The PDK used here is IHP SG13G2 with a modified .lib file: the timing, capacitance and power values were changed, while the .lef, .gds and wire RC files are unchanged. All results below are for the modified .lib, and differ from what the original PDK gives.

## src/rtl/uart_pkg.sv

```systemverilog
// Shared UART definitions: state encoding and baud-rate derivation.
// Latency: n/a (package only).
// Backpressure: n/a.
package uart_pkg;

  // The transmitter on this link uses the same state encoding.
  typedef enum logic [1:0] {
    Idle     = 2'b00,
    StartBit = 2'b01,
    DataBit  = 2'b10,
    StopBit  = 2'b11
  } uart_state_t;

  // Clock cycles per bit, truncated.
  function automatic logic [31:0] calc_divider(input logic [31:0] frequency,
                                               input logic [31:0] speed);
    return frequency / speed;
  endfunction

  // Cycles from the start edge to the middle of the start bit.
  function automatic logic [31:0] calc_half(input logic [31:0] divider);
    return divider >> 1;
  endfunction

endpackage

```

## src/rtl/bit_synchronizer.sv

```systemverilog
// Two-flop synchronizer for a single asynchronous input.
// Latency: 2 CLK_i cycles from d to q.
// Backpressure: none; q simply follows d.
module bit_synchronizer #(
  parameter logic RESET_VAL = 1'b1
) (
  input  logic CLK_i,
  input  logic reset_n,
  input  logic d,
  output logic q
);

  logic meta;

  // Two back-to-back flops; both come out of reset at the line's idle level.
  always_ff @(posedge CLK_i) begin
    if (reset_n) begin
      meta <= RESET_VAL;
      q    <= RESET_VAL;
    end else begin
      meta <= d;
      q    <= meta;
    end
  end

endmodule

```

## src/rtl/uart_receiver.sv

```systemverilog
// 8N1 UART receiver, LSB first, mid-bit sampling; good bytes pulse dataValid, bad stop bits pulse frameError.
// Latency: output pulse in the cycle after the stop-bit sample (start edge + 3 + HALF + 9*DIVIDER edges).
// Backpressure: none; the consumer must take data on the dataValid pulse.
module uart_receiver
  import uart_pkg::*;
#(
  parameter logic [31:0] FREQUENCY = 32'd50_000_000,
  parameter logic [31:0] SPEED     = 32'd1_500_000
) (
  input  logic       CLK_i,
  input  logic       reset_n,
  input  logic       rx,
  output logic [7:0] data,
  output logic       dataValid,
  output logic       frameError,
  output logic       busy
);

  localparam logic [31:0] DIVIDER = calc_divider(FREQUENCY, SPEED);
  localparam logic [31:0] HALF    = calc_half(DIVIDER);

  // With fewer than four cycles per bit the midpoint sample has no margin.
  if (DIVIDER < 32'd4) begin : g_divider_check
    $error("uart_receiver: FREQUENCY/SPEED must be at least 4");
  end

  uart_state_t state, state_nxt;
  logic        rx_s;
  logic        rx_d;
  logic        start_q;
  logic [31:0] tick_cnt;
  logic [2:0]  bit_cnt;
  logic [7:0]  shift_q;
  logic        tick_done;
  logic        shift_en;
  logic        dv_nxt;
  logic        fe_nxt;

  bit_synchronizer #(.RESET_VAL(1'b1)) u_rx_sync (
    .CLK_i   (CLK_i),
    .reset_n (reset_n),
    .d       (rx),
    .q       (rx_s)
  );

  // Edge detector: the falling edge is registered into a one-cycle start flag,
  // so StartBit is entered three edges after rx first lands in the synchronizer.
  // A line that stays low produces no further flags.
  always_ff @(posedge CLK_i) begin
    if (reset_n) begin
      rx_d    <= 1'b1;
      start_q <= 1'b0;
    end else begin
      rx_d    <= rx_s;
      start_q <= rx_d & ~rx_s;
    end
  end

  // State register.
  always_ff @(posedge CLK_i) begin
    if (reset_n) state <= Idle;
    else         state <= state_nxt;
  end

  // Next-state and sample strobes; start flags outside Idle are ignored.
  always_comb begin
    state_nxt = state;
    tick_done = 1'b0;
    shift_en  = 1'b0;
    dv_nxt    = 1'b0;
    fe_nxt    = 1'b0;
    case (state)
      Idle: begin
        if (start_q) state_nxt = StartBit;
      end
      StartBit: begin
        if (tick_cnt == HALF - 32'd1) begin
          tick_done = 1'b1;
          // Line back high at mid start bit: treat as a glitch.
          state_nxt = rx_s ? Idle : DataBit;
        end
      end
      DataBit: begin
        if (tick_cnt == DIVIDER - 32'd1) begin
          tick_done = 1'b1;
          shift_en  = 1'b1;
          if (bit_cnt == 3'd7) state_nxt = StopBit;
        end
      end
      StopBit: begin
        if (tick_cnt == DIVIDER - 32'd1) begin
          tick_done = 1'b1;
          state_nxt = Idle;
          if (rx_s) dv_nxt = 1'b1;
          else      fe_nxt = 1'b1;
        end
      end
      default: state_nxt = Idle;
    endcase
  end

  // Tick and bit counters plus shift register; the tick counter restarts on
  // every state entry and at each data-bit boundary, and rests at zero in Idle.
  always_ff @(posedge CLK_i) begin
    if (reset_n) begin
      tick_cnt <= 32'd0;
      bit_cnt  <= 3'd0;
      shift_q  <= 8'h00;
    end else begin
      if (tick_done || (state_nxt != state) || (state == Idle)) tick_cnt <= 32'd0;
      else                                                     tick_cnt <= tick_cnt + 32'd1;
      if ((state == StartBit) && (state_nxt == DataBit)) bit_cnt <= 3'd0;
      else if (shift_en)                                 bit_cnt <= bit_cnt + 3'd1;
      // LSB arrives first, so new bits enter at the top and move down.
      if (shift_en) shift_q <= {rx_s, shift_q[7:1]};
    end
  end

  // Output registers: data only moves on a good frame; the pulses last one cycle.
  always_ff @(posedge CLK_i) begin
    if (reset_n) begin
      data       <= 8'h00;
      dataValid  <= 1'b0;
      frameError <= 1'b0;
    end else begin
      if (dv_nxt) data <= shift_q;
      dataValid  <= dv_nxt;
      frameError <= fe_nxt;
    end
  end

  assign busy = (state != Idle);

endmodule

```

## config.mk

```make
export PLATFORM = ihp-sg13g2
export DESIGN_NAME = uart_receiver
export DESIGN_NICKNAME = d
export VERILOG_FILES = /design/src/rtl/uart_pkg.sv /design/src/rtl/bit_synchronizer.sv /design/src/rtl/uart_receiver.sv
export SDC_FILE = /design/constraint.sdc
export NUM_CORES = 1
export LEC_CHECK = 0
export ABC_AREA = 1
export BUFFER_PORTS_ARGS = -buffer_cell sg13g2_buf_2
export CAP_MARGIN = 0
export CORE_MARGIN = 22
export CORE_UTILIZATION = 53
export DETAILED_ROUTE_END_ITERATION = 8
export LIB_FILES = /design/modified/sg13g2_stdcell_typ_1p20V_25C.lib
export PLACE_DENSITY_LB_ADDON = 0.3
export SYNTH_ARGS = -nofsm -noshare
export SYNTH_HDL_FRONTEND = slang
export SYNTH_SLANG_ARGS = --single-unit
```

## constraint.sdc

```tcl
create_clock -name CLK_i -period 1.7 [get_ports CLK_i]
set_input_delay 0 -clock CLK_i [delete_from_list [all_inputs] [get_ports CLK_i]]
set_output_delay 0 -clock CLK_i [all_outputs]
set_load 0.01 [all_outputs]
```

## ihp-sg13g2_excerpts/config.mk

```make
# Excerpt of ihp-sg13g2/config.mk
# The design's config.mk overrides what is set with ?=.
export DONT_USE_CELLS += \
sg13g2_lgcp_1 \
sg13g2_sighold \
sg13g2_slgcp_1 \
sg13g2_dfrbp_2
export MIN_ROUTING_LAYER    ?= Metal2
export MAX_ROUTING_LAYER    ?= Metal5
```

## ihp-sg13g2_excerpts/tech.lef

```lef
# Excerpt of ihp-sg13g2/lef/sg13g2_tech.lef
LAYER Metal1
  TYPE ROUTING ;
  DIRECTION HORIZONTAL ;
  PITCH 0.42 ;
  WIDTH 0.16 ;
END Metal1
LAYER Metal2
  TYPE ROUTING ;
  DIRECTION VERTICAL ;
  PITCH 0.48 ;
  WIDTH 0.20 ;
END Metal2
LAYER Metal3
  TYPE ROUTING ;
  DIRECTION HORIZONTAL ;
  PITCH 0.42 ;
  WIDTH 0.20 ;
END Metal3
LAYER Metal4
  TYPE ROUTING ;
  DIRECTION VERTICAL ;
  PITCH 0.48 ;
  WIDTH 0.20 ;
END Metal4
LAYER Metal5
  TYPE ROUTING ;
  DIRECTION HORIZONTAL ;
  PITCH 0.42 ;
  WIDTH 0.20 ;
END Metal5
# Excerpt of ihp-sg13g2/lef/sg13g2_stdcell.lef
SITE CoreSite
  CLASS CORE ;
  SIZE 0.48 BY 3.78 ;
END CoreSite
```

## ihp-sg13g2_excerpts/setRC.tcl

```tcl
# Excerpt of ihp-sg13g2/setRC.tcl
# kohm/um and pF/um, for estimates until the routed wires are extracted.
set_layer_rc -layer Metal2 -resistance 2.53519E-03 -capacitance 1.69121E-04
set_layer_rc -layer Metal3 -resistance 1.54329E-03 -capacitance 1.82832E-04
set_layer_rc -layer Metal4 -resistance 6.31424E-04 -capacitance 1.66454E-04
set_layer_rc -layer Metal5 -resistance 6.84051E-04 -capacitance 8.57431E-05
set_wire_rc -signal -resistance 2.07259E-03 -capacitance 1.73072E-04
set_wire_rc -clock -resistance 2.48603E-03 -capacitance 1.44812E-04
```

## ihp-sg13g2_excerpts/modified/cells.lib

```liberty
/* modified .lib (not the original values) */
/* Excerpt of the modified library that the flow read. Cells: for some kinds of gate, the type with
   the most total area after synthesis (run 1). It also covers part of the worst setup path after
   synthesis (run 1). Delay tables are given for some arcs of that path, cut to the rows and columns
   near its slews and loads. The other tables are samples, cut to their first index points. Other
   cells, attributes and tables are omitted. */
/* /design/modified/sg13g2_stdcell_typ_1p20V_25C.lib (modified) */
library (sg13g2_stdcell_typ_1p20V_25C) {
  delay_model : table_lookup;
  capacitive_load_unit (1,pf);
  leakage_power_unit : "1pW";
  time_unit : "1ns";
  voltage_unit : "1V";
  nom_voltage : 1.2;
  power_lut_template (POWER_7x7ds1) {
    variable_1 : input_transition_time;
    variable_2 : total_output_net_capacitance;
  }
  lu_table_template (TIMING_DELAY_7x7ds1) {
    variable_1 : input_net_transition;
    variable_2 : total_output_net_capacitance;
  }
  power_lut_template (passive_POWER_7x1ds1) {
    variable_1 : input_transition_time;
  }
  cell (sg13g2_a21oi_1) {
    area : 9.072;
    cell_leakage_power : 162.557;
    pin (Y) {
      direction : "output";
      function : "!((A1*A2)+B1)";
      max_capacitance : 0.3;
      timing () {
        related_pin : "A1";
        timing_sense : negative_unate;
        timing_type : combinational;
        cell_rise (TIMING_DELAY_7x7ds1) {
          index_1 ("0.0186, 0.0966");
          index_2 ("0.001, 0.0234, 0.039");
          values ( \
            "0.032368, 0.123305, 0.185428", \
            "0.050127, 0.145702, 0.208117" \
          );
        }
      }
    }
    pin (A1) {
      direction : "input";
      capacitance : 0.00271253;
      rise_capacitance : 0.00268733;
      fall_capacitance : 0.00273773;
    }
    pin (A2) {
      direction : "input";
      capacitance : 0.00274454;
      rise_capacitance : 0.00278624;
      fall_capacitance : 0.00270284;
    }
    pin (B1) {
      direction : "input";
      capacitance : 0.00259046;
      rise_capacitance : 0.00265392;
      fall_capacitance : 0.00252701;
    }
  }
  cell (sg13g2_and2_1) {
    area : 9.072;
    cell_leakage_power : 143.114;
    pin (X) {
      direction : "output";
      function : "(A*B)";
      max_capacitance : 0.3;
    }
    pin (A) {
      direction : "input";
      capacitance : 0.00233916;
      rise_capacitance : 0.00234082;
      fall_capacitance : 0.00233748;
    }
    pin (B) {
      direction : "input";
      capacitance : 0.00233323;
      rise_capacitance : 0.00238234;
      fall_capacitance : 0.00228412;
    }
  }
  cell (sg13g2_and3_2) {
    area : 12.7008;
    pin (X) {
      direction : "output";
      function : "(A*B*C)";
      max_capacitance : 0.6;
      timing () {
        related_pin : "A";
        timing_sense : positive_unate;
        timing_type : combinational;
        cell_rise (TIMING_DELAY_7x7ds1) {
          index_1 ("0.0186, 0.0966");
          index_2 ("0.001, 0.0468");
          values ( \
            "0.0705972, 0.126403", \
            "0.0924122, 0.148638" \
          );
        }
      }
    }
    pin (A) {
      direction : "input";
      capacitance : 0.0023501;
      rise_capacitance : 0.00234667;
      fall_capacitance : 0.00235353;
    }
    pin (B) {
      direction : "input";
      capacitance : 0.00232204;
      rise_capacitance : 0.00236516;
      fall_capacitance : 0.00227892;
    }
    pin (C) {
      direction : "input";
      capacitance : 0.00232561;
      rise_capacitance : 0.00237908;
      fall_capacitance : 0.00227214;
    }
  }
  cell (sg13g2_buf_1) {
    area : 7.2576;
    cell_leakage_power : 152.237;
    pin (X) {
      direction : "output";
      function : "A";
      max_capacitance : 0.3;
      timing () {
        related_pin : "A";
        timing_sense : positive_unate;
        timing_type : combinational;
        cell_rise (TIMING_DELAY_7x7ds1) {
          index_1 ("0.0186, 0.0966");
          index_2 ("0.001, 0.0234");
          values ( \
            "0.0417488, 0.0968646", \
            "0.0696984, 0.125352" \
          );
        }
      }
    }
    pin (A) {
      direction : "input";
      capacitance : 0.00251236;
      rise_capacitance : 0.00254493;
      fall_capacitance : 0.0024798;
    }
  }
  cell (sg13g2_dfrbpq_1) {
    area : 48.9888;
    cell_leakage_power : 530.937;
    pin (Q) {
      direction : "output";
      function : "IQ";
      max_capacitance : 0.3;
      timing () {
        related_pin : "CLK";
        timing_sense : non_unate;
        timing_type : rising_edge;
        cell_rise (TIMING_DELAY_7x7ds1) {
          index_1 ("0.0186, 0.0966");
          index_2 ("0.001, 0.0234, 0.039");
          values ( \
            "0.175069, 0.248143, 0.296657", \
            "0.217149, 0.290866, 0.33951" \
          );
        }
      }
    }
    pin (CLK) {
      direction : "input";
      capacitance : 0.00337901;
      rise_capacitance : 0.00362261;
      fall_capacitance : 0.00309481;
      internal_power () {
        rise_power (passive_POWER_7x1ds1) {
          index_1 ("0.0186, 0.0966");
          values ( \
            "0.0123724, 0.0119398" \
          );
        }
      }
    }
    pin (D) {
      direction : "input";
      capacitance : 0.00173194;
      rise_capacitance : 0.00171963;
      fall_capacitance : 0.00174426;
    }
    pin (RESET_B) {
      direction : "input";
      capacitance : 0.00620573;
      rise_capacitance : 0.00621784;
      fall_capacitance : 0.00619562;
    }
    ff (IQ,IQN) {
      clear : "RESET_B'";
      clocked_on : "CLK";
      next_state : "D";
    }
  }
  cell (sg13g2_inv_1) {
    area : 5.4432;
    cell_leakage_power : 98.915;
    pin (Y) {
      direction : "output";
      function : "!(A)";
      max_capacitance : 0.3;
      timing () {
        related_pin : "A";
        timing_sense : negative_unate;
        timing_type : combinational;
        cell_rise (TIMING_DELAY_7x7ds1) {
          index_1 ("0.0186, 0.0966");
          index_2 ("0.001, 0.0234, 0.039");
          values ( \
            "0.0226212, 0.0933866, 0.140951", \
            "0.0438167, 0.140117, 0.189576" \
          );
        }
      }
      internal_power () {
        related_pin : "A";
        rise_power (POWER_7x7ds1) {
          index_1 ("0.0186, 0.0966");
          index_2 ("0.001, 0.0234, 0.039");
          values ( \
            "0.00182204, 0.00234304, 0.00233587", \
            "0.0018215, 0.00205302, 0.00214501" \
          );
        }
      }
    }
    pin (A) {
      direction : "input";
      capacitance : 0.00272408;
      rise_capacitance : 0.00277324;
      fall_capacitance : 0.00267492;
    }
  }
  cell (sg13g2_nand2_1) {
    area : 7.2576;
    cell_leakage_power : 91.8075;
    pin (Y) {
      direction : "output";
      function : "!(A*B)";
      max_capacitance : 0.3;
    }
    pin (A) {
      direction : "input";
      capacitance : 0.00256848;
      rise_capacitance : 0.0026056;
      fall_capacitance : 0.00253136;
    }
    pin (B) {
      direction : "input";
      capacitance : 0.00265053;
      rise_capacitance : 0.00275547;
      fall_capacitance : 0.00254558;
    }
  }
  cell (sg13g2_nand2_2) {
    area : 10.8864;
    pin (Y) {
      direction : "output";
      function : "!(A*B)";
      max_capacitance : 0.6;
      timing () {
        related_pin : "A";
        timing_sense : negative_unate;
        timing_type : combinational;
        cell_fall (TIMING_DELAY_7x7ds1) {
          index_1 ("0.0186, 0.0966");
          index_2 ("0.001, 0.0468");
          values ( \
            "0.0219296, 0.101505", \
            "0.0384447, 0.134209" \
          );
        }
      }
    }
    pin (A) {
      direction : "input";
      capacitance : 0.00497654;
      rise_capacitance : 0.00505896;
      fall_capacitance : 0.00489414;
    }
    pin (B) {
      direction : "input";
      capacitance : 0.00508469;
      rise_capacitance : 0.00529756;
      fall_capacitance : 0.00487182;
    }
  }
  cell (sg13g2_nand3_1) {
    area : 9.072;
    pin (Y) {
      direction : "output";
      function : "!(A*B*C)";
      max_capacitance : 0.3;
      timing () {
        related_pin : "A";
        timing_sense : negative_unate;
        timing_type : combinational;
        cell_fall (TIMING_DELAY_7x7ds1) {
          index_1 ("0.0186, 0.0966");
          index_2 ("0.001, 0.0234, 0.039");
          values ( \
            "0.0347044, 0.142392, 0.215912", \
            "0.0548423, 0.171494, 0.245432" \
          );
        }
      }
    }
    pin (A) {
      direction : "input";
      capacitance : 0.002563;
      rise_capacitance : 0.00259501;
      fall_capacitance : 0.00253098;
    }
    pin (B) {
      direction : "input";
      capacitance : 0.00267845;
      rise_capacitance : 0.00277227;
      fall_capacitance : 0.00258462;
    }
    pin (C) {
      direction : "input";
      capacitance : 0.00265146;
      rise_capacitance : 0.00275922;
      fall_capacitance : 0.0025437;
    }
  }
  cell (sg13g2_nand4_1) {
    area : 10.8864;
    pin (Y) {
      direction : "output";
      function : "!(A*B*C*D)";
      max_capacitance : 0.3;
      timing () {
        related_pin : "A";
        timing_sense : negative_unate;
        timing_type : combinational;
        cell_fall (TIMING_DELAY_7x7ds1) {
          index_1 ("0.0186, 0.0966, 0.174");
          index_2 ("0.001, 0.0234");
          values ( \
            "0.0451423, 0.186606", \
            "0.0657942, 0.212906", \
            "0.0803454, 0.239169" \
          );
        }
      }
    }
    pin (A) {
      direction : "input";
      capacitance : 0.00255522;
      rise_capacitance : 0.0025832;
      fall_capacitance : 0.00252723;
    }
    pin (B) {
      direction : "input";
      capacitance : 0.0026792;
      rise_capacitance : 0.00276521;
      fall_capacitance : 0.00259318;
    }
    pin (C) {
      direction : "input";
      capacitance : 0.00269587;
      rise_capacitance : 0.00279319;
      fall_capacitance : 0.00259855;
    }
    pin (D) {
      direction : "input";
      capacitance : 0.00266941;
      rise_capacitance : 0.00277793;
      fall_capacitance : 0.0025609;
    }
  }
  cell (sg13g2_nor2b_2) {
    area : 12.7008;
    pin (Y) {
      direction : "output";
      function : "!(A+!B_N)";
      max_capacitance : 0.6;
      timing () {
        related_pin : "A";
        timing_sense : negative_unate;
        timing_type : combinational;
        cell_rise (TIMING_DELAY_7x7ds1) {
          index_1 ("0.0186, 0.0966, 0.174");
          index_2 ("0.001, 0.0468");
          values ( \
            "0.0267281, 0.145219", \
            "0.0446356, 0.175951", \
            "0.0536818, 0.205165" \
          );
        }
      }
    }
    pin (A) {
      direction : "input";
      capacitance : 0.00646568;
      rise_capacitance : 0.0066439;
      fall_capacitance : 0.00628748;
    }
    pin (B_N) {
      direction : "input";
      capacitance : 0.00305574;
      rise_capacitance : 0.00310652;
      fall_capacitance : 0.00300495;
    }
  }
  cell (sg13g2_nor3_1) {
    area : 9.072;
    cell_leakage_power : 151.184;
    pin (Y) {
      direction : "output";
      function : "!(A+B+C)";
      max_capacitance : 0.3;
      internal_power () {
        related_pin : "C";
        rise_power (POWER_7x7ds1) {
          index_1 ("0.0186, 0.0966, 0.174");
          index_2 ("0.001, 0.0234");
          values ( \
            "0.00273746, 0.00303858", \
            "0.00261306, 0.00284088", \
            "0.00272159, 0.00278949" \
          );
        }
      }
    }
    pin (A) {
      direction : "input";
      capacitance : 0.00343252;
      rise_capacitance : 0.00338595;
      fall_capacitance : 0.00347907;
    }
    pin (B) {
      direction : "input";
      capacitance : 0.00344538;
      rise_capacitance : 0.00343442;
      fall_capacitance : 0.00345634;
    }
    pin (C) {
      direction : "input";
      capacitance : 0.00330459;
      rise_capacitance : 0.00339285;
      fall_capacitance : 0.00321633;
    }
  }
  cell (sg13g2_o21ai_1) {
    area : 9.072;
    cell_leakage_power : 277.342;
    pin (Y) {
      direction : "output";
      function : "!((A1+A2)*B1)";
      max_capacitance : 0.3;
      timing () {
        related_pin : "A1";
        timing_sense : negative_unate;
        timing_type : combinational;
        cell_rise (TIMING_DELAY_7x7ds1) {
          index_1 ("0.0186, 0.0966");
          index_2 ("0.001, 0.0234");
          values ( \
            "0.0675099, 0.225863", \
            "0.0963018, 0.258592" \
          );
        }
      }
    }
    pin (A1) {
      direction : "input";
      capacitance : 0.00337155;
      rise_capacitance : 0.00346418;
      fall_capacitance : 0.00327892;
    }
    pin (A2) {
      direction : "input";
      capacitance : 0.0033406;
      rise_capacitance : 0.00352754;
      fall_capacitance : 0.00315366;
    }
    pin (B1) {
      direction : "input";
      capacitance : 0.00320963;
      rise_capacitance : 0.00329962;
      fall_capacitance : 0.00311964;
    }
  }
  cell (sg13g2_tiehi) {
    area : 7.2576;
    cell_leakage_power : 77.8086;
    pin (L_HI) {
      direction : "output";
      function : "1";
    }
  }
}
```

(results with the modified .lib)
* After elaboration in Yosys (flattened, before gate mapping)
Cells that the tools add are included.
** Word-level totals
- Bits in read-only memories :: 0
- Register bits after elaboration :: 59
- Output and inout bits :: 11
- Latch bits :: 0
- Bits in writable memories :: 0
- Memories kept :: 0
** Cells by class
- Reductions and logical operators :: 9
- Shifts and indexed selects :: 0
- Multipliers :: 0
- Muxes and demuxes :: 15
- $lt $le $gt $ge :: 0
- Add/sub/neg operators :: 2
- Bitwise operators :: 4
- Divide/modulo/power cells :: 0
- Equal/unequal tests :: 8
** Operators with widths (number)
- adder 32 x 1 -> 32 bit (second input constant) :: 1
- == test 32 x 4 -> 1 bit (second input constant) :: 1
- == test 32 x 6 -> 1 bit (second input constant) :: 1
- two-way mux 2 bit :: 6
- case mux 2 bit (4 select lines) :: 1
- two-way mux 1 bit :: 7
- == test 2 bit (second input constant) :: 3
- OR reduction 2 bit :: 3
- adder 3 x 1 -> 3 bit (second input constant) :: 1
- == test 3 bit (second input constant) :: 1
- inverter 1 bit :: 3
- OR reduction 3 bit :: 1
- == test 2 x 1 -> 1 bit (second input constant) :: 1
- zero test 2 bit :: 1
- logical OR 1 bit :: 2
- != test 2 bit :: 1
- case mux 1 bit (2 select lines) :: 1
- nonzero test 2 bit :: 1
- bitwise AND 1 bit :: 1
- logical AND 1 bit :: 1

* Logic depth before layout (Yosys ltp)
Gate-level depths: netlist (run 1).
- Word-level depth :: 8
- Mapped depth :: 16
- Depth with buffers taken out :: 16

* By module
A second synthesis (run 1) with hierarchy kept.
** Unflattened totals
- Cells, all modules :: 289
- Area total of the unflattened synthesis :: 4768.2 um2
** Modules (own cells, without submodules)
- uart_receiver :: area each 4615.8 um2, cells an instance 281, times used 1
- bit_synchronizer :: area each 152.4 um2, cells an instance 8, times used 1

* Least setup slack after synthesis (run 1)
OpenSTA, ideal clock, no wires.
- Kind :: register -> register
- From :: register tick_cnt[0]
- To :: register tick_cnt[29]
- Data arrival time :: 1.573 ns
- Stages on the path, launching flop included :: 17
- Required time :: 1.568 ns
- Period minus slack after synthesis :: 1.705 ns
- Setup time :: 0.132 ns
- Buffers on the path :: 0
- Slack :: -0.005 ns
- Cells stage by stage :: dfrbpq_1 > nand3_1 > nor2b_2 > nand4_1 > nor2b_2 > nand4_1 > nor2b_2 > nand4_1 > nor2b_2 > nand4_1 > nor2b_2 > nand4_1 > nor2b_2 > and3_2 > nand2_2 > nand2_1 > nor2_2
** Between the ends
- Longest elaborated chain between the ends :: 7
- Elaborated cells between the ends (all ways) :: 14
** Ends and longest elaborated chain
- start, declared :: line uart_receiver.sv:31 : logic [31:0] tick_cnt;
- start signal, assigned :: line uart_receiver.sv:111 : else tick_cnt <= tick_cnt + 32'd1;
- == test 32 x 6 -> 1 bit or == test 32 x 4 -> 1 bit (tied branches) :: line uart_receiver.sv:84, uart_receiver.sv:91, uart_receiver.sv:77
- two-way mux 2 bit (on tied branches) :: line uart_receiver.sv:91, uart_receiver.sv:77, uart_receiver.sv:84
- case mux 2 bit (4 select lines) :: line uart_receiver.sv:72 : case (state)
- != test 2 bit :: line uart_receiver.sv:110 : if (tick_done || (state_nxt != state) || (state == Idle)) tick_cnt <= 32'd0;
- logical OR 1 bit (2 in series) :: line uart_receiver.sv:110
- OR reduction 2 bit (no source line)
Several ways; a longest one is shown, not always the timed one.
A chain may end at the register's enable or synchronous reset.

* Worst setup path after layout (run 1)
- From :: register tick_cnt[2]
- To :: register tick_cnt[30]
The elaborated chain is that of the path after synthesis.

* Cells and area after synthesis (run 1), for the excerpt's cell types
** Instances and area
- dfrbpq_1 :: number 59, total area 2890.3 um2
- nor3_1 :: number 45, total area 408.2 um2
- inv_1 :: number 38, total area 206.8 um2
- nand2_1 :: number 18, total area 130.6 um2
- a21oi_1 :: number 12, total area 108.9 um2
- nand4_1 :: number 9, total area 98.0 um2
- nor2b_2 :: number 6, total area 76.2 um2
- o21ai_1 :: number 8, total area 72.6 um2
- and2_1 :: number 7, total area 63.5 um2
- buf_1 :: number 6, total area 43.5 um2
- nand3_1 :: number 4, total area 36.3 um2
- and3_2 :: number 1, total area 12.7 um2
- nand2_2 :: number 1, total area 10.9 um2
- tiehi :: number 1, total area 7.3 um2
- other types (8) :: number 70, total area 560.6 um2
- all cells :: number 285, total area 4726.5 um2

* Cell delays on the worst setup path before layout (run 1)
OpenSTA, ideal clock, no wires.
** Start of the path
- Kind :: register -> register
- Launch clock arrival :: 0.0000 ns
** Arc by arc
- dfrbpq_1 :: arc CLK->Q, edge in and out rise->rise, slew at the input 0.0000 ns, output load 0.0121 pF, arc delay 0.2011 ns
- nand3_1 :: arc A->Y, edge in and out rise->fall, slew at the input 0.0668 ns, output load 0.0090 pF, arc delay 0.0874 ns
- nor2b_2 :: arc A->Y, edge in and out fall->rise, slew at the input 0.0815 ns, output load 0.0143 pF, arc delay 0.0786 ns
- nand4_1 :: arc A->Y, edge in and out rise->fall, slew at the input 0.0745 ns, output load 0.0090 pF, arc delay 0.1117 ns
- nor2b_2 :: arc A->Y, edge in and out fall->rise, slew at the input 0.1101 ns, output load 0.0120 pF, arc delay 0.0786 ns
- nand4_1 :: arc A->Y, edge in and out rise->fall, slew at the input 0.0707 ns, output load 0.0122 pF, arc delay 0.1316 ns
- nor2b_2 :: arc A->Y, edge in and out fall->rise, slew at the input 0.1356 ns, output load 0.0120 pF, arc delay 0.0831 ns
- nand4_1 :: arc A->Y, edge in and out rise->fall, slew at the input 0.0739 ns, output load 0.0090 pF, arc delay 0.1115 ns
- nor2b_2 :: arc A->Y, edge in and out fall->rise, slew at the input 0.1100 ns, output load 0.0120 pF, arc delay 0.0787 ns
- nand4_1 :: arc A->Y, edge in and out rise->fall, slew at the input 0.0709 ns, output load 0.0090 pF, arc delay 0.1106 ns
- nor2b_2 :: arc A->Y, edge in and out fall->rise, slew at the input 0.1098 ns, output load 0.0117 pF, arc delay 0.0777 ns
- nand4_1 :: arc A->Y, edge in and out rise->fall, slew at the input 0.0698 ns, output load 0.0151 pF, arc delay 0.1502 ns
- nor2b_2 :: arc A->Y, edge in and out fall->rise, slew at the input 0.1586 ns, output load 0.0117 pF, arc delay 0.0864 ns
- and3_2 :: arc A->X, edge in and out rise->rise, slew at the input 0.0760 ns, output load 0.0119 pF, arc delay 0.1000 ns
- nand2_2 :: arc A->Y, edge in and out rise->fall, slew at the input 0.0325 ns, output load 0.0053 pF, arc delay 0.0326 ns
- nand2_1 :: arc A->Y, edge in and out fall->rise, slew at the input 0.0260 ns, output load 0.0066 pF, arc delay 0.0325 ns
- nor2_2 :: arc B->Y, edge in and out rise->fall, slew at the input 0.0333 ns, output load 0.0017 pF, arc delay 0.0212 ns
** At the end point
- Data arrival time :: 1.5735 ns
- Required time :: 1.5681 ns
- Slack :: -0.0053 ns

(results with the modified .lib)
==> out/results.ini, run 1 <==
[status]
outcome=complete, but fails checks
failed_checks=fanout limit, setup timing

[yosys]
avgSynthCellArea_um2=16.6
ys.warnings.count=1
synth_most_common_cell=dfrbpq_1
ys_seq_elements=59
synth_top_area_share=0.612
syn_inst=285
synth_ff_type=dfrbpq_1
ys_types=22
netlist_area_mm2=0.00473
synth.area.top_cells=dfrbpq_1 (61%), nor3_1 (8.6%), nor2_1 (8.4%)
seq_area_frac_synth=0.612
yosys.area.top_type=dfrbpq_1
synthTopCellsByCount=dfrbpq_1 (59), nor2_1 (55), nor3_1 (45)

[layout]
final_nets=397
synthToLayoutAreaGrowth_pct=26.9
diodes=0
drive_above_1_share=0.133
stdcell_count=407

[routing]
wl_per_cell_um=17.3
vias=2065
drc_errors=0
vias_per_cell=5.07
antenna_left=0
metal2_length_um=4300
wl_metal3_um=2660
wl_metal4_um=57
firstDrtPassIters=4
drt_iter0_drc=136
drt_wl_total_um=7020

[critical_path]
crit_required_ns=1.85
cp-start-kind=flop
path_common_cell=nor2b_2
startpoint=tick_cnt[2]$_SDFF_PP0_
path_cells=nand3_1 -> nor2b_2 -> nand4_1 -> nor2b_2 -> nand4_1 -> nor2b_2 -> nand4_1 -> nor2b_2 -> nand4_1 -> nor2b_2 -> nand4_1 -> buf_4 -> nor2b_2 -> and3_2 -> nand2_2 -> a21oi_1
cp_slowest_cell=dfrbpq_2
cp-end-kind=flop
critical_path_buf_inv_count=1
timing.rr.start=tick_cnt[2]$_SDFF_PP0_
crit_path_max_incr_delay_ns=0.20
crit_type=reg -> reg
crit_path_max_fanout=4
crit_arrival_ns=1.86
crit_family=simple AND/OR/NAND/NOR gates

[global_route]
grt_pass1_wl_um=11400
grt_max_degree=17
grt_antenna_before_repair=0
grt_use_total=0.0536
grt_pass1_vias=2061
gr-total-overflow=0

[power_and_ir_drop]
power.density_mw_per_mm2=560
power.leakage_nw=249
p_sw_mw=0.493
combPwrFrac=0.012
peakVddDrop_uv=3390
p_seq_frac=0.626
switching_share=0.147
intPower_mw=2.87
clockPowerShare=0.362
finalPower_mw=3.36

[placement]
gp_congestion=0.484
port_buffers=13
post-dp-hpwl_um=5080
dp.cells=366

[sta]
tightest_slew_ns=0.194
finalSetupTns_ns=-0.0166
fmax_mhz=585
hold_viol=0
finalWorstSetupSlack_ns=-0.00845
slew-limit-headroom=0.922
drv_fanout=1
min_period_ns=1.71
drv_slew=0
final-setup-viol-count=2
finClkSkew_ns=0.00499
timing.final.crit_share=1.00
rsz0062_at_grt=yes

[floorplanning]
ios=14
dieHeight_um=138
core_mm2=0.00853
dieArea_mm2=0.0192
core.rowCount=24
well_tap_count=0
initial_core_util=0.554
die_width_um=138

[run]
cap_violations=0

[clock_tree]
insertion_delay_ns=0.28
htree_num_levels=4
root_buffer=buf_4
clk_pin_slew_ns=0.03
cts_made_buffers=17
tritoncts=built
cts_buffer_depth=2
cts.sinks=59

[hold_path]
hp-start=reset_n
hp-class=in -> reg

worst reg2reg max path: cells and delay by family, from the launching register on:
kind | cells | stage delay (ns)
buffers and inverters | 1 | 0.09
AND/OR/NAND/NOR | 14 | 1.26
AO/OA/AOI/OAI | 1 | 0.04
flip-flops | 1 | 0.20
cells by family after synthesis:
logic type,after synthesis,share of synthesized area
other,1,0.00154
AO/OA/AOI/OAI,22,0.0434
AND/OR/NAND/NOR,159,0.291
flip-flops,59,0.612
buffers and inverters,44,0.0530
path summary, 6_finish.rpt:
check             slack (ns)  cells after the start                      end
hold reg to reg         0.28                      1   u_rx_sync.q$_SDFF_PP1_
setup / recovery      -0.008                     16  tick_cnt[30]$_SDFF_PP0_
setup reg to reg      -0.008                     16  tick_cnt[30]$_SDFF_PP0_
hold / removal          0.16                      3      state[1]$_SDFF_PP0_
state kept, by name, summed over array words and instances, names as in the netlist:
register,cells
frameError,1
u_rx_sync.q,1
data,8
shift_q,8
rx_d,1
bit_cnt,3
start_q,1
state,2
u_rx_sync.meta,1
dataValid,1
tick_cnt,32
power groups by stage:
stage / logic, mW / clock network (mW) / registers, mW
final: 0.0405 / 1.21 / 2.11
after global routing: 0.0460 / 1.31 / 2.10
after CTS: 0.0374 / 1.24 / 2.10
after detailed placement: 0.0337 / 0 / 2.12
after global placement: 0.0335 / 0 / 2.12
after floorplan: 0.0272 / 0 / 2.12
cells in the final DEF (no fill, tap or decap), drive strengths merged:
cell type	n
nor2b	9
nand2b	2
nand3	4
a21o	1
nor4	6
a21oi	12
o21ai	8
nand2	19
a22oi	1
tiehi	59
nand4	9
nor3	46
and2	7
dfrbpq	59
and3	1
buf	67
nor2	56
dlygate4sd3	3
inv	38
stage by stage:
step | cell area, µm² | hold slack [ns] | worst slack, ns | util
3_5_place_dp | 5350 | 0.146 | -0.0444 | 0.627
4_1_cts | 5950 | 0.155 | 0.00290 | 0.697
6_report | 6000 | 0.162 | -0.00845 | 0.703
3_3_place_gp | 5350 | 0.144 | 0.0374 | 0.627
5_1_grt | 6000 | 0.147 | -0.140 | 0.703
2_1_floorplan | 5150 | 0.0605 | 0.000747 | -
layout make-up:
cell class | count | area [µm²]
Sequential cell | 59 | 2900
Fill cell | 409 | 2540
Multi-Input combinational cell | 181 | 1590
Clock buffer | 32 | 537
Tie cell | 59 | 428
Timing Repair Buffer | 38 | 345
Inverter | 38 | 207
metal layers:
metal / track usage / part of all wire
Metal4: 0 / 0.0081
Metal5: 0 / 0
Metal3: 0.0731 / 0.38
Metal2: 0.151 / 0.61
timing repair:
action / 4_1_cts / 5_1_grt
gates resized for setup: 0 / 4
setup buffers: 1 / 5
hold buffers: 3 / 0
hold endpoints to repair: 5 / 0
pin swaps: 0 / 2
endpoints found under the setup margin: 5 / 10
No activity file was read; power rests on OpenSTA's default activity.
==> run 2: changes to the inputs <==
--- a/config.mk
+++ b/config.mk
@@ -9,7 +9,7 @@
 export BUFFER_PORTS_ARGS = -buffer_cell sg13g2_buf_2
 export CAP_MARGIN = 0
 export CORE_MARGIN = 22
-export CORE_UTILIZATION = 53
+export CORE_UTILIZATION = 59
 export DETAILED_ROUTE_END_ITERATION = 8
 export LIB_FILES = /design/modified/sg13g2_stdcell_typ_1p20V_25C.lib
 export PLACE_DENSITY_LB_ADDON = 0.3
==> constraint.sdc (replaced) <==
create_clock -name CLK_i -period 1.6 [get_ports CLK_i]
set_input_delay 0 -clock CLK_i [delete_from_list [all_inputs] [get_ports CLK_i]]
set_output_delay 0 -clock CLK_i [all_outputs]
set_load 0.01 [all_outputs]
(results with the modified .lib)
==> run 2 against run 1 <==
  * The flow still finishes with violations (fanout limit, setup timing)
  * Critical path depth rose by 2
  * Utilization rose by 11 points
  * Register-to-register slack got worse by 0.18 ns
  * First-iteration DRC count rose by 2.2%
  * Clock skew rose by 0.0017 ns
  * Routed wire length rose by 13%
  * Flip-flop and latch count did not move
  * Count of clock-buffer cells in the layout did not move
  * Via count rose by 11%
==> out/results.ini, run 2 (synthesis gave the netlist of run 1 again) <==
[hold_path]
holdPathStages=3
hold_end=state[0]$_SDFF_PP0_
hp-start=reset_n
hp-class=in -> reg

[critical_path]
timing.rr.start=tick_cnt[1]$_SDFF_PP0_
cp_slowest_cell=dfrbpq_1
crit_path_max_fanout=4
cp-start-kind=flop
r2r_slack_ns=-0.19
crit_path_max_incr_delay_ns=0.21
timing.rr.end=tick_cnt[29]$_SDFF_PP0_
crit_type=reg -> reg
path_common_cell=nor2b_2
crit_required_ns=1.76
cp-end-kind=flop
crit_arrival_ns=1.95
path_cells=nand3_1 -> nor2b_2 -> nand4_1 -> buf_1 -> nor2b_2 -> nand4_1 -> nor2b_2 -> nand4_1 -> nor2b_2 -> nand4_1 -> nor2b_2 -> nand4_1 -> buf_2 -> nor2b_2 -> and3_2 -> nand2_2 -> nand2_2 -> nor2_2
reg2regPathDepth=18

[clock_tree]
insertion_delay_ns=0.28
clk_pin_slew_ns=0.03
cts.sinks=59
root_buffer=buf_4
htree_num_levels=4
cts_made_buffers=17
cts_buffer_depth=2
tritoncts=built

[sta]
finalWorstSetupSlack_ns=-0.190
timing.final.crit_share=1.12
final-setup-viol-count=13
rsz0062_at_grt=yes
slew-limit-headroom=0.932
finClkSkew_ns=0.00664
drv_fanout=1
drv_slew=0
min_period_ns=1.79
holdWs_ns=0.168
fmax_mhz=559
hold_viol=0
tightest_slew_ns=0.171
finalSetupTns_ns=-1.51

[global_route]
grt_util_metal4=0
gr-total-overflow=0
grt_pass1_vias=2184
grt_pass1_wl_um=12300
grt.busiest_layer=Metal2
grt_antenna_before_repair=0
grt_max_degree=17
grt_use_total=0.0630
metal3_usage=0.0833
use_metal2=0.182

[layout]
drive_above_1_share=0.173
stdcell_count=440
final_nets=430
diodes=0
layout_commonest_cell=tiehi
final_cell_mix=tiehi (59), dfrbpq_1 (58), nor2_1 (55)
top_regs=tick_cnt x32, data x8, shift_q x8
synthToLayoutAreaGrowth_pct=33.8
largest_register_ff_count=32
regMostFlops=tick_cnt

[routing]
metal2_length_um=4660
vias=2297
firstDrtPassIters=4
vias_per_cell=5.22
drt_iter0_drc=139
antenna_left=0
wl_per_cell_um=18.0
drc_errors=0
drt_wl_total_um=7910
wl_metal3_um=2940
wl_metal4_um=309

[placement]
gp_congestion=0.479
post-dp-hpwl_um=5020
dp.cells=376
dpl_worst_slack_ns=-0.0731
port_buffers=13

[power_and_ir_drop]
combPwrFrac=0.012
switching_share=0.148
finalPower_mw=3.58
p_sw_mw=0.530
power.density_mw_per_mm2=565
p_seq_frac=0.626
peakVddDrop_uv=4280
clockPowerShare=0.362
power.leakage_nw=171
intPower_mw=3.05

[floorplanning]
dieHeight_um=134
dieArea_mm2=0.0178
die_width_um=134
core_mm2=0.00776
ios=14
well_tap_count=0
core.rowCount=23
initial_core_util=0.609

[status]
outcome=complete, but fails checks
failed_checks=fanout limit, setup timing

[run]
cap_violations=0

## run 2: final cells by class
| class | count | area (µm²) |
|---|---|---|
| Sequential cell | 59 | 2890 |
| Multi-Input combinational cell | 181 | 1650 |
| Fill cell | 291 | 1440 |
| Timing Repair Buffer | 71 | 601 |
| Clock buffer | 32 | 537 |
| Tie cell | 59 | 428 |
| Inverter | 38 | 216 |
## run 2: power groups by stage
| stage | registers, mW | logic, mW | clock network [mW] |
|---|---|---|---|
| CTS | 2.24 | 0.0389 | 1.31 |
| finish | 2.24 | 0.0434 | 1.30 |
| detailed placement | 2.26 | 0.0360 | 0 |
| global placement | 2.26 | 0.0354 | 0 |
| floorplan | 2.25 | 0.0289 | 0 |
| global route | 2.24 | 0.0492 | 1.38 |
## run 2: timing repair
item,in CTS,in global routing
endpoints found under the hold margin,5,0
pin swaps,1,3
setup buffers,28,7
endpoints found under the setup margin,8,38
gates resized for setup,2,27
hold buffers,2,0
## run 2: critical path, delay by kind of cell, from the launching register on
family	cells	cell delay [ns]
buffers and inverters	2	0.18
flip-flops	1	0.21
AND/OR/NAND/NOR	16	1.28
## run 2: worst max path at each step
stage	slack, ns	cells past startpoint	startpoint	to
6_report	-0.19	18	tick_cnt[1]$_SDFF_PP0_	tick_cnt[29]$_SDFF_PP0_
5_1_grt	-0.31	16	tick_cnt[1]$_SDFF_PP0_	tick_cnt[31]$_SDFF_PP0_
4_1_cts	-0.06	17	tick_cnt[0]$_SDFF_PP0_	tick_cnt[29]$_SDFF_PP0_
3_5_place_dp	-0.07	16	tick_cnt[1]$_SDFF_PP0_	tick_cnt[30]$_SDFF_PP0_
3_3_place_gp	0.04	17	tick_cnt[0]$_SDFF_PP0_	tick_cnt[29]$_SDFF_PP0_
2_1_floorplan	-0.1	16	tick_cnt[0]$_SDFF_PP0_	tick_cnt[29]$_SDFF_PP0_
## run 2: routing by layer
metal,part of all wire,vias up
Metal2,0.59,1009
Metal3,0.37,62
Metal1,-,1226
Metal4,0.039,0
Metal5,0,-
## run 2: per-stage QoR
| step | instance area (µm²) | utilization |
|---|---|---|
| 3_3_place_gp | 5420 | 0.698 |
| 5_1_grt | 6320 | 0.815 |
| 6_report | 6320 | 0.815 |
| 2_1_floorplan | 5150 | - |
| 4_1_cts | 6210 | 0.799 |
| 3_5_place_dp | 5420 | 0.698 |
